--- config.mk ---
export PLATFORM = ihp-sg13g2
export DESIGN_NAME = tdm_demux4
export DESIGN_NICKNAME = d
export VERILOG_FILES = /design/src/rtl/tdm_demux4_pkg.sv /design/src/rtl/tdm_demux4_slot.sv /design/src/rtl/tdm_demux4.sv
export SDC_FILE = /design/constraint.sdc
export NUM_CORES = 1
export LEC_CHECK = 0
export BUFFER_PORTS_ARGS = -buffer_cell sg13g2_buf_2
export CAP_MARGIN = 20
export CORE_AREA = 20 20 108 102
export CTS_CLUSTER_DIAMETER = 120
export DETAILED_ROUTE_END_ITERATION = 12
export DIE_AREA = 0 0 128 122
export GPL_ROUTABILITY_DRIVEN = 0
export PLACE_DENSITY = 0.76
export SYNTH_ARGS = -nofsm -noshare
export SYNTH_HDL_FRONTEND = slang
export SYNTH_SLANG_ARGS = --single-unit
--- constraint.sdc ---
create_clock -name clk -period 1.1 [get_ports clk]
set_input_delay 0.11 -clock clk [delete_from_list [all_inputs] [get_ports clk]]
set_output_delay 0.11 -clock clk [all_outputs]
set_load 0.05 [all_outputs]
--- src/rtl/tdm_demux4_pkg.sv ---
// Shared types and default sizing for the TDM_DEMUX4 time-division demultiplexer.
package tdm_demux4_pkg;

   typedef enum logic {
      HUNT = 1'b0,
      LOCK = 1'b1
   } state_t;

   localparam int DEFAULT_W = 8;
   localparam int DEFAULT_N = 4;

endpackage

--- src/rtl/tdm_demux4_slot.sv ---
// One output channel: a holding register plus its valid flag with same-cycle drain/refill.
module tdm_demux4_slot
   import tdm_demux4_pkg::*;
#(
   parameter int W = DEFAULT_W
) (
   input  logic         clk,
   input  logic         rst_n,
   input  logic         load,
   input  logic [W-1:0] load_data,
   input  logic         drain,
   output logic [W-1:0] data,
   output logic         valid
);

   // A load wins over a drain so a simultaneous take-and-refill keeps the channel full.
   always_ff @(posedge clk or negedge rst_n) begin
      if (!rst_n) begin
         data  <= '0;
         valid <= 1'b0;
      end else if (load) begin
         data  <= load_data;
         valid <= 1'b1;
      end else if (drain) begin
         valid <= 1'b0;
      end
   end

endmodule

--- src/rtl/tdm_demux4.sv ---
// Demultiplexes a framed TDM sample stream onto N channel outputs with frame-lock tracking.
// Optional feature: define TDM_DEMUX4_ERRCNT_EN to add a saturating err_cnt output.
module tdm_demux4
   import tdm_demux4_pkg::*;
#(
   parameter int W = DEFAULT_W,
   parameter int N = DEFAULT_N
) (
   input  logic           clk,
   input  logic           rst_n,
   input  logic [W-1:0]   in_data,
   input  logic           in_valid,
   input  logic           in_sync,
   output logic           in_ready,
   output logic [N*W-1:0] ch_data,
   output logic [N-1:0]   ch_valid,
   input  logic [N-1:0]   ch_ready,
   output logic           sync_err
`ifdef TDM_DEMUX4_ERRCNT_EN
   ,
   output logic [7:0]     err_cnt
`endif
);

   localparam int SW = (N > 1) ? $clog2(N) : 1;

   state_t        state;
   logic [SW-1:0] slot;
   logic [SW-1:0] target;
   logic          is_load;
   logic          accept;
   logic [N-1:0]  loads;

   // A sample is stored whenever it carries sync or we are locked mid-frame; anything else is dropped.
   always_comb begin
      target   = in_sync ? '0 : slot;
      is_load  = in_sync || ((state == LOCK) && (slot != '0));
      in_ready = is_load ? (~ch_valid[target] | ch_ready[target]) : 1'b1;
      accept   = in_valid & in_ready;
   end

   for (genvar k = 0; k < N; k++) begin : g_ch
      assign loads[k] = accept & is_load & (target == SW'(k));

      tdm_demux4_slot #(
         .W(W)
      ) u_slot (
         .clk      (clk),
         .rst_n    (rst_n),
         .load     (loads[k]),
         .load_data(in_data),
         .drain    (ch_ready[k]),
         .data     (ch_data[k*W +: W]),
         .valid    (ch_valid[k])
      );
   end

   // Frame tracker: sync always restarts the frame at slot 1, a missing sync at slot 0 drops lock.
   always_ff @(posedge clk or negedge rst_n) begin
      if (!rst_n) begin
         state    <= HUNT;
         slot     <= '0;
         sync_err <= 1'b0;
      end else begin
         sync_err <= 1'b0;
         if (accept) begin
            case (state)
               HUNT: begin
                  if (in_sync) begin
                     state <= LOCK;
                     slot  <= SW'(1);
                  end
               end
               LOCK: begin
                  if (in_sync) begin
                     sync_err <= (slot != '0);
                     slot     <= SW'(1);
                  end else if (slot == '0) begin
                     sync_err <= 1'b1;
                     state    <= HUNT;
                  end else begin
                     slot <= (slot == SW'(N - 1)) ? '0 : slot + SW'(1);
                  end
               end
               default: state <= HUNT;
            endcase
         end
      end
   end

`ifdef TDM_DEMUX4_ERRCNT_EN
   always_ff @(posedge clk or negedge rst_n) begin
      if (!rst_n) begin
         err_cnt <= '0;
      end else if (sync_err && (err_cnt != 8'hFF)) begin
         err_cnt <= err_cnt + 8'd1;
      end
   end
`endif

endmodule

==> metrics, run 1 <==
Syn Inst Count=134; hold path depth=2; Hold Crit Start=ch_ready[2]; PnR worst setup slack=-0.174 ns; Max-slew headroom=0.910; R2R Path End=g_ch[3].u_slot.data[2]; # diodes=0; CP Data Required Time=1.20 ns; Netlist cell types=23; I/O pins=54; IO Port Bufs=53; compound-cell area share of the yosys netlist=0.0613; Clock transition at path regs=0.04 ns; clock skew=0.00330 ns; CTS sink cnt=40; failing checks=negative setup slack; status=complete, but fails checks; cell area power density=1400 nW/um^2; Area Growth Syn to Fin=33.3%; synth top area cells=dfrbpq_1 (62%), mux2_1 (19%), a221oi_1 (2.7%); Post-Syn Area=3170 um^2; min cycle time layout=1.27 ns; num rows=20; post-synth top area share=0.619; simple-gate share of the synthesized area=0.0830; CP Class=register to register; pin count of the biggest net entering global routing=9; Num CTS Buffers=9; Crit-path slowest cell=dfrbpq_2; period utilization=1.16; R2R Setup Slk=-0.17 ns; mux contribution to synthesized area=0.189; end of the worst hold path=g_ch[2].u_slot.valid; GR Util All Layers=0.0620; wl on Metal2=3.63 mm; Die Y=122 um; unrepaired setup endpoints after global routing=yes; final setup vio count=40; initial antenna violation count=0; average wire per standard cell=28.7 um; sequential area share after synthesis=0.619; global-route congestion overflow total=0; global-route wire length before repair=10.4 mm; dpl hpwl=5.24 mm; Final nets=256; max-fanout violation count=0; initial drt markers=110; cells along the critical path=and2_1 -> a22oi_1 -> buf_1 -> a221oi_1 -> or4_1 -> buf_8 -> mux2_1; number of max-cap violations=0; largest family of logic cells by synthesized area=multiplexers; Worst path max stage delay=0.23 ns; #FFs+latches synth=40; core area=6640 um^2; well tap count=0; reg2reg start=slot[0]; critical path endpoint category=register; min-delay worst type=input pin to register; root cell of the clock tree=buf_4; syn_nets=150; DR vias/cell=5.86; Synth Warn #=1; CTS Buffer Depth=2; Antenna Nets Post-Route=0; vias in the first global route=1457; CP arrival=1.38 ns; XOR/XNOR Fraction of Synth Area=0.00458; Initial Utilization=0.477; H-tree Lvls=3; number of fill cells in the layout=331; final hold violation count=0; Die X-Extent=128 um; Detailed Routing Iterations Pass 1=4; CTS tree=built; WHS=0.0409 ns; share of post-route cells with drive strength above 1=0.361; IR drop worst, VDD=10.9 mV; Die Area=15600 um^2; Leakage=181 nW; fin cells=238; dpl cells=216; DR WL Metal3=2.95 mm; worst slew pin tran=0.226 ns; CP max FO=7; routed vias=1395; Avg Synthesized Cell Area=23.6 um^2; Core Util, Final=0.636; Setup crit start kind=register; wire length on Metal4=249 um; r2r worst-path depth=7; Slew Limit Fails=0; worst skew pair latency=0.22 ns; DRC Markers=0; f_max=785 MHz; Synth area leader=dfrbpq_1; Detailed Route WL=6.83 mm
## what timing repair did
item,CTS,global route
setup buffers,8,6
pin swaps,12,10
setup endpoints to repair,38,41
gates resized for setup,13,4
hold buffers,0,0
## critical path: cells and delay by family, from the launching register on
family,cells,cell delay [ns]
compound gates,2,0.29
flops,1,0.23
buf+inv,2,0.20
simple gates,2,0.29
mux,1,0.16
## how the worst max path moves through the flow
stage,cells past startpoint,end,startpoint
floorplan,7,g_ch[1].u_slot.data[0],slot[0]
global placement,7,g_ch[2].u_slot.data[4],slot[0]
detailed placement,7,g_ch[2].u_slot.data[6],slot[0]
CTS,7,g_ch[2].u_slot.data[6],slot[1]
global route,7,g_ch[3].u_slot.data[4],slot[0]
finish,7,g_ch[3].u_slot.data[2],slot[0]
## cells by family (layout without fill, tap and decap cells)
family,Yosys count,after routing
compound gates,17,17
buf+inv,15,119
simple gates,28,28
flops,40,40
xor+xnor,1,1
mux,33,33
## layer usage
layer   GRT usage  up-vias  part of all wire
Metal1          -      718                 -
Metal2      0.165      632              0.53
Metal3     0.0922       45              0.43
Metal4          0        0             0.036
Metal5          0        -                 0
## metrics by stage
step	instance area, um^2	worst slack [ns]	setup TNS (ns)	total power [mW]
after detailed placement	3880	-0.200	-4.79	5.17
after global routing	4220	-0.257	-8.43	6.14
after global placement	3880	-0.102	-2.52	5.11
final	4220	-0.174	-5.46	5.90
after CTS	4150	-0.177	-4.28	5.87
after floorplan	3190	-0.0826	-1.73	4.42
## sequential cells by signal, summed over array words and instances, names as in the netlist
register           count
g_ch.u_slot.data      32
slot                   2
g_ch.u_slot.valid      4
state                  1
sync_err               1
## area by class of cell
type / instances / area (um^2) / share of cell area
multi-input cells: 79 / 1110 / 0.262
clock buffers: 9 / 131 / 0.0309
repair buffers: 104 / 991 / 0.235
inverters: 6 / 32.7 / 0.00773
flip-flops and latches: 40 / 1960 / 0.465
## cell usage in the layout, fill, tap and decap left out, types with 2 or more instances in the layout
cell,instances
a221oi_1,6
a22oi_1,2
buf_8,8
dfrbpq_1,38
dfrbpq_2,2
nand2_1,6
buf_2,58
buf_1,38
nand2b_1,4
nand3b_1,3
nor2_1,2
nor2b_1,2
buf_4,9
mux2_1,33
nor2_2,4
or4_1,2
inv_1,6
o21ai_1,7
## synthesized netlist by cell type, drive strengths merged
cell type,n
or4,2
nand2b,4
a22oi,2
o21ai,7
a21oi,1
nor2,6
nor4,1
mux2,33
buf,9
and2,2
nand2,6
a221oi,6
nor3,1
nand3b,3
a21o,1
dfrbpq,40
nor2b,3
xnor2,1
inv,6
## where the power goes
part           total [mW]  switching [mW]  internal, mW
Sequential           2.96           0.222          2.74
Clock               0.596           0.297         0.299
Combinational        2.34            1.42         0.917
No activity file was read; power rests on OpenSTA's default activity.
==> inputs of run 2 (changes only) <==
CORE_AREA = 17 17 105 99   (was 20 20 108 102)
DIE_AREA = 0 0 122 116   (was 0 0 128 122)
==> metrics, run 2 (synthesized netlist as in run 1, its figures left out) <==
status=complete, but fails checks (unchanged); failing checks=negative setup slack (unchanged); vias in the first global route=1487 (was 1457); Detailed Route WL=6.66 mm (was 6.83 mm); unrepaired setup endpoints after global routing=yes (unchanged); share of post-route cells with drive strength above 1=0.366 (was 0.361); GRT Metal4 Usage=0 (unchanged); Metal3 GRT Util=0.112 (was 0.0922); routed vias=1356 (was 1395); initial drt markers=126 (was 110); critical path endpoint category=register (unchanged); IO Port Bufs=53 (unchanged); most flop-heavy register=g_ch.u_slot.data (unchanged); Num CTS Buffers=9 (unchanged); DRC Markers=0 (unchanged); CP max FO=8 (was 7); Largest register FFs=32 (unchanged); max-fanout violation count=0 (unchanged); global-route congestion overflow total=0 (unchanged); CP Data Required Time=1.20 ns (about the same); number of max-cap violations=0 (unchanged); initial antenna violation count=0 (unchanged); pin count of the biggest net entering global routing=9 (unchanged); CTS sink cnt=40 (unchanged); core area=6930 um^2 (was 6640 um^2); CTS Buffer Depth=2 (unchanged); min-delay worst type=input pin to register (unchanged); dpl cells=217 (was 216); Area Growth Syn to Fin=31.5% (was 33.3%); CTS tree=built (unchanged); num rows=21 (was 20); Clock transition at path regs=0.04 ns (about the same); Placed Area=3880 um^2 (about the same); # diodes=0 (unchanged); most frequent cells in the layout=buf_2 (56), dfrbpq_1 (38), mux2_1 (33), buf_1 (33), buf_4 (12) (was buf_2 (58), dfrbpq_1 (38), buf_1 (38)); DR vias/cell=5.84 (was 5.86); I/O pins=54 (unchanged); Die Area=14200 um^2 (was 15600 um^2); CP arrival=1.38 ns (about the same); Setup crit start kind=register (unchanged); hold_buf cts=0 (unchanged); global-route wire length before repair=10.4 mm (about the same); final hold violation count=0 (unchanged); Core Util, Final=0.601 (was 0.636); f_max=785 MHz (about the same); PnR worst setup slack=-0.174 ns (about the same); min cycle time layout=1.27 ns (about the same); Metal2 usage=0.160 (was 0.165); grt peak-use layer=Metal2 (unchanged); Max-slew headroom=0.907 (was 0.910); average wire per standard cell=28.7 um (about the same); Die Y=116 um (was 122 um); post-route setup TNS=-5.10 ns (was -5.46 ns); clock skew=0.00168 ns (was 0.00330 ns); Leakage=203 nW (was 181 nW); Slew Limit Fails=0 (unchanged); Antenna Nets Post-Route=0 (unchanged); dpl hpwl=5.15 mm (was 5.24 mm); Setup WS pre-CTS=-0.168 ns (was -0.200 ns); finished layout cell area=4170 um^2 (was 4220 um^2); final setup vio count=40 (unchanged); fin cells=232 (was 238); biggest regs=g_ch.u_slot.data (32), g_ch.u_slot.valid (4), slot (2) (unchanged); well tap count=0 (unchanged); CP Class=register to register (unchanged); worst skew pair latency=0.22 ns (about the same); GR Util All Layers=0.0671 (was 0.0620); period utilization=1.16 (about the same); Die X-Extent=122 um (was 128 um); Initial Utilization=0.457 (was 0.477); root cell of the clock tree=buf_4 (unchanged); Detailed Routing Iterations Pass 1=4 (unchanged); worst slew pin tran=0.234 ns (was 0.226 ns); R2R Setup Slk=-0.17 ns (about the same); commonest non-fill, non-tap cell in the layout=buf_2 (unchanged); H-tree Lvls=3 (unchanged); IR drop worst, VDD=11.2 mV (was 10.9 mV); Final nets=250 (was 256); cell area power density=1410 nW/um^2 (was 1400 nW/um^2)
## run 2: changes by cell type in the layout (fill, tap and decap cells not counted), sizes merged
cell	delta
buf	-6
## run 2: cell type report
cell class | count | area (um^2)
Multi-Input combinational cell | 79 | 1110
Sequential cell | 40 | 1960
Clock buffer | 9 | 131
Timing Repair Buffer | 98 | 933
Inverter | 6 | 32.7
Fill cell | 352 | 2770
## run 2: worst max-delay path: stages, from the launching register on
cell	delay [ns]
dfrbpq_2	0.23
mux2_1	0.18
a22oi_1	0.10
buf_2	0.11
a221oi_1	0.08
or4_1	0.19
buf_4	0.11
mux2_1	0.14
## run 2: power breakdown
part | internal (mW) | total, mW | switching [mW]
Clock | 0.299 | 0.599 | 0.299
Sequential | 2.74 | 2.96 | 0.225
Combinational | 0.893 | 2.30 | 1.41
Total | 3.93 | 5.86 | 1.93
## run 2: metrics by stage
stage / power [mW] / hold WS [ns]
final: 5.86 / 0.0442
after global placement: 5.09 / 0.268
after CTS: 5.82 / 0.0310
after floorplan: 4.42 / 0.184
after global routing: 6.12 / 0.0277
after detailed placement: 5.13 / 0.271
## run 2: path summary, 6_finish.rpt
path / from / endpoint / cells after the start
worst max register to register: slot[0] / g_ch[3].u_slot.data[3] / 7
worst max-delay path: slot[0] / g_ch[3].u_slot.data[3] / 7
max in group asynchronous: rst_n / g_ch[1].u_slot.data[5] / 2
worst min register to register: g_ch[1].u_slot.data[5] / g_ch[1].u_slot.data[5] / 1
min in group asynchronous: rst_n / g_ch[2].u_slot.data[3] / 1
worst min-delay path: ch_ready[3] / g_ch[3].u_slot.valid / 2
## run 2: routing by layer
layer,up-vias,wire length [um]
Metal1,704,-
Metal2,632,3420
Metal3,20,3150
Metal4,0,92
Metal5,-,0
## run 2: repair_timing
| item | CTS | global route |
|---|---|---|
| setup endpoints to repair | 40 | 40 |
| pin swaps | 3 | 9 |
| resized for setup | 10 | 8 |
| setup buffers | 5 | 1 |
==> inputs of run 3 (changes only) <==
CORE_AREA = 17 17 101 96   (was 17 17 105 99)
DIE_AREA = 0 0 118 113   (was 0 0 122 116)
PLACE_DENSITY = 0.79   (was 0.76)
clock period = 1.2 ns   (was 1.1 ns; I/O delays follow)
==> metrics, run 3 (synthesized netlist as in run 1, its figures left out) <==
status=complete, but fails checks (unchanged); failing checks=negative setup slack (unchanged); multi-input combinational cell area=1100 um^2 (was 1110 um^2); initial drt markers=101 (was 126); H-tree Lvls=3 (unchanged); pin count of the biggest net entering global routing=9 (unchanged); Die Y=113 um (was 116 um); min-delay worst type=input pin to register (unchanged); Die Area=13300 um^2 (was 14200 um^2); PnR worst setup slack=-0.147 ns (was -0.174 ns); biggest regs=g_ch.u_slot.data (32), g_ch.u_slot.valid (4), slot (2) (unchanged); I/O pins=54 (unchanged); Clock transition at path regs=0.04 ns (about the same); number of max-cap violations=0 (unchanged); clock skew=0.00316 ns (was 0.00168 ns); GRT Metal4 Usage=0.00220 (was 0); CTS sink cnt=40 (unchanged); most frequent cells in the layout=buf_2 (61), dfrbpq_1 (38), mux2_1 (33) (was buf_2 (56), dfrbpq_1 (38), mux2_1 (33), buf_1 (33), buf_4 (12)); period utilization=1.12 (was 1.16); grt peak-use layer=Metal2 (unchanged); IO Port Bufs=53 (unchanged); vias in the first global route=1440 (was 1487); r2r worst-path depth=7 (unchanged); final setup vio count=40 (unchanged); Detailed Routing Iterations Pass 1=4 (unchanged); Num CTS Buffers=9 (unchanged); Slew Limit Fails=0 (unchanged); Metal3 GRT Util=0.105 (was 0.112); GR Util All Layers=0.0723 (was 0.0671); worst skew pair latency=0.22 ns (about the same); CTS Buffer Depth=2 (unchanged); routed vias=1380 (was 1356); Setup WS pre-CTS=-0.101 ns (was -0.168 ns); global-route wire length before repair=10.3 mm (was 10.4 mm); cell area power density=1310 nW/um^2 (was 1410 nW/um^2); most flop-heavy register=g_ch.u_slot.data (unchanged); CTS tree=built (unchanged); core area=6310 um^2 (was 6930 um^2); wl on Metal2=3.67 mm (was 3.42 mm); wire length on Metal4=391 um (was 92 um); IR drop worst, VDD=5.24 mV (was 11.2 mV); dpl cells=204 (was 217); commonest non-fill, non-tap cell in the layout=buf_2 (unchanged); DR vias/cell=6.16 (was 5.84); hold path depth=2 (unchanged); Largest register FFs=32 (unchanged); average wire per standard cell=30.2 um (was 28.7 um); final hold violation count=0 (unchanged); Setup crit start kind=register (unchanged); fin cells=224 (was 232); Die X-Extent=118 um (was 122 um); min cycle time layout=1.35 ns (was 1.27 ns); share of post-route cells with drive strength above 1=0.388 (was 0.366); worst slew pin tran=0.223 ns (was 0.234 ns); global-route congestion overflow total=0 (unchanged); Max-slew headroom=0.911 (was 0.907); critical path endpoint category=register (unchanged); CP arrival=1.46 ns (was 1.38 ns); number of fill cells in the layout=298 (was 352); # diodes=0 (unchanged); Metal2 usage=0.195 (was 0.160); Leakage=169 nW (was 203 nW); well tap count=0 (unchanged); Detailed Route WL=6.77 mm (was 6.66 mm); root cell of the clock tree=buf_4 (unchanged); initial antenna violation count=0 (unchanged); num rows=20 (was 21); Core Util, Final=0.650 (was 0.601); f_max=742 MHz (was 785 MHz); hold_buf cts=0 (unchanged); CP max FO=7 (was 8); Area Growth Syn to Fin=29.6% (was 31.5%); DR WL Metal3=2.71 mm (was 3.15 mm); Final nets=242 (was 250); max-fanout violation count=0 (unchanged); DRC Markers=0 (unchanged); Antenna Nets Post-Route=0 (unchanged); unrepaired setup endpoints after global routing=yes (unchanged); CP Class=register to register (unchanged); dpl hpwl=5.10 mm (was 5.15 mm); Seq. cell area=1960 um^2 (unchanged); CP Data Required Time=1.31 ns (was 1.20 ns); Initial Utilization=0.502 (was 0.457)
run 3: where the power goes:
group / switching (mW) / internal, mW / total, mW
Combinational: 1.29 / 0.800 / 2.09
Clock: 0.270 / 0.274 / 0.544
Sequential: 0.214 / 2.51 / 2.73
Total: 1.77 / 3.59 / 5.36
run 3: final cells by class:
type / count / area share
clock buffer: 9 / 0.0318
timing repair buffer: 90 / 0.214
sequential: 40 / 0.478
inverter: 6 / 0.00796
multi-input combinational: 79 / 0.268
run 3: through the flow:
step	hold slack (ns)	area (um^2)	TNS (ns)	power [mW]
after global routing	0.0292	4100	-6.79	5.58
after detailed placement	0.270	3810	-2.14	4.71
after floorplan	0.194	3170	0	4.05
after CTS	0.0331	4010	-2.24	5.31
final	0.0459	4100	-3.95	5.36
after global placement	0.269	3810	-0.0480	4.65
run 3: worst paths after layout:
path                            slack, ns            startpoint                     end
worst max-delay path                -0.15               slot[1]  g_ch[3].u_slot.data[6]
worst min-delay path                 0.05           ch_ready[3]    g_ch[3].u_slot.valid
worst max register to register      -0.15               slot[1]  g_ch[3].u_slot.data[6]
worst min register to register       0.31  g_ch[1].u_slot.valid    g_ch[1].u_slot.valid
max in group asynchronous            0.78                 rst_n  g_ch[0].u_slot.data[5]
min in group asynchronous            0.13                 rst_n  g_ch[0].u_slot.data[1]
run 3: repair_timing:
action | in CTS | in global routing
gates resized for setup | 8 | 7
setup buffers | 5 | 6
cloned | 0 | 0
pin swaps | 6 | 7
endpoints found under the setup margin | 36 | 40
run 3: routing by layer:
metal | vias to the layer above | share of wire
Metal1 | 692 | -
Metal2 | 637 | 0.54
Metal3 | 51 | 0.40
Metal4 | 0 | 0.058
Metal5 | - | 0
run 3: worst max-delay path: stages, from the launching register on:
cell      delay, ns
dfrbpq_2       0.23
nor2b_1        0.15
a22oi_1        0.11
buf_1          0.10
a221oi_1       0.20
or4_1          0.16
buf_4          0.12
mux2_1         0.16
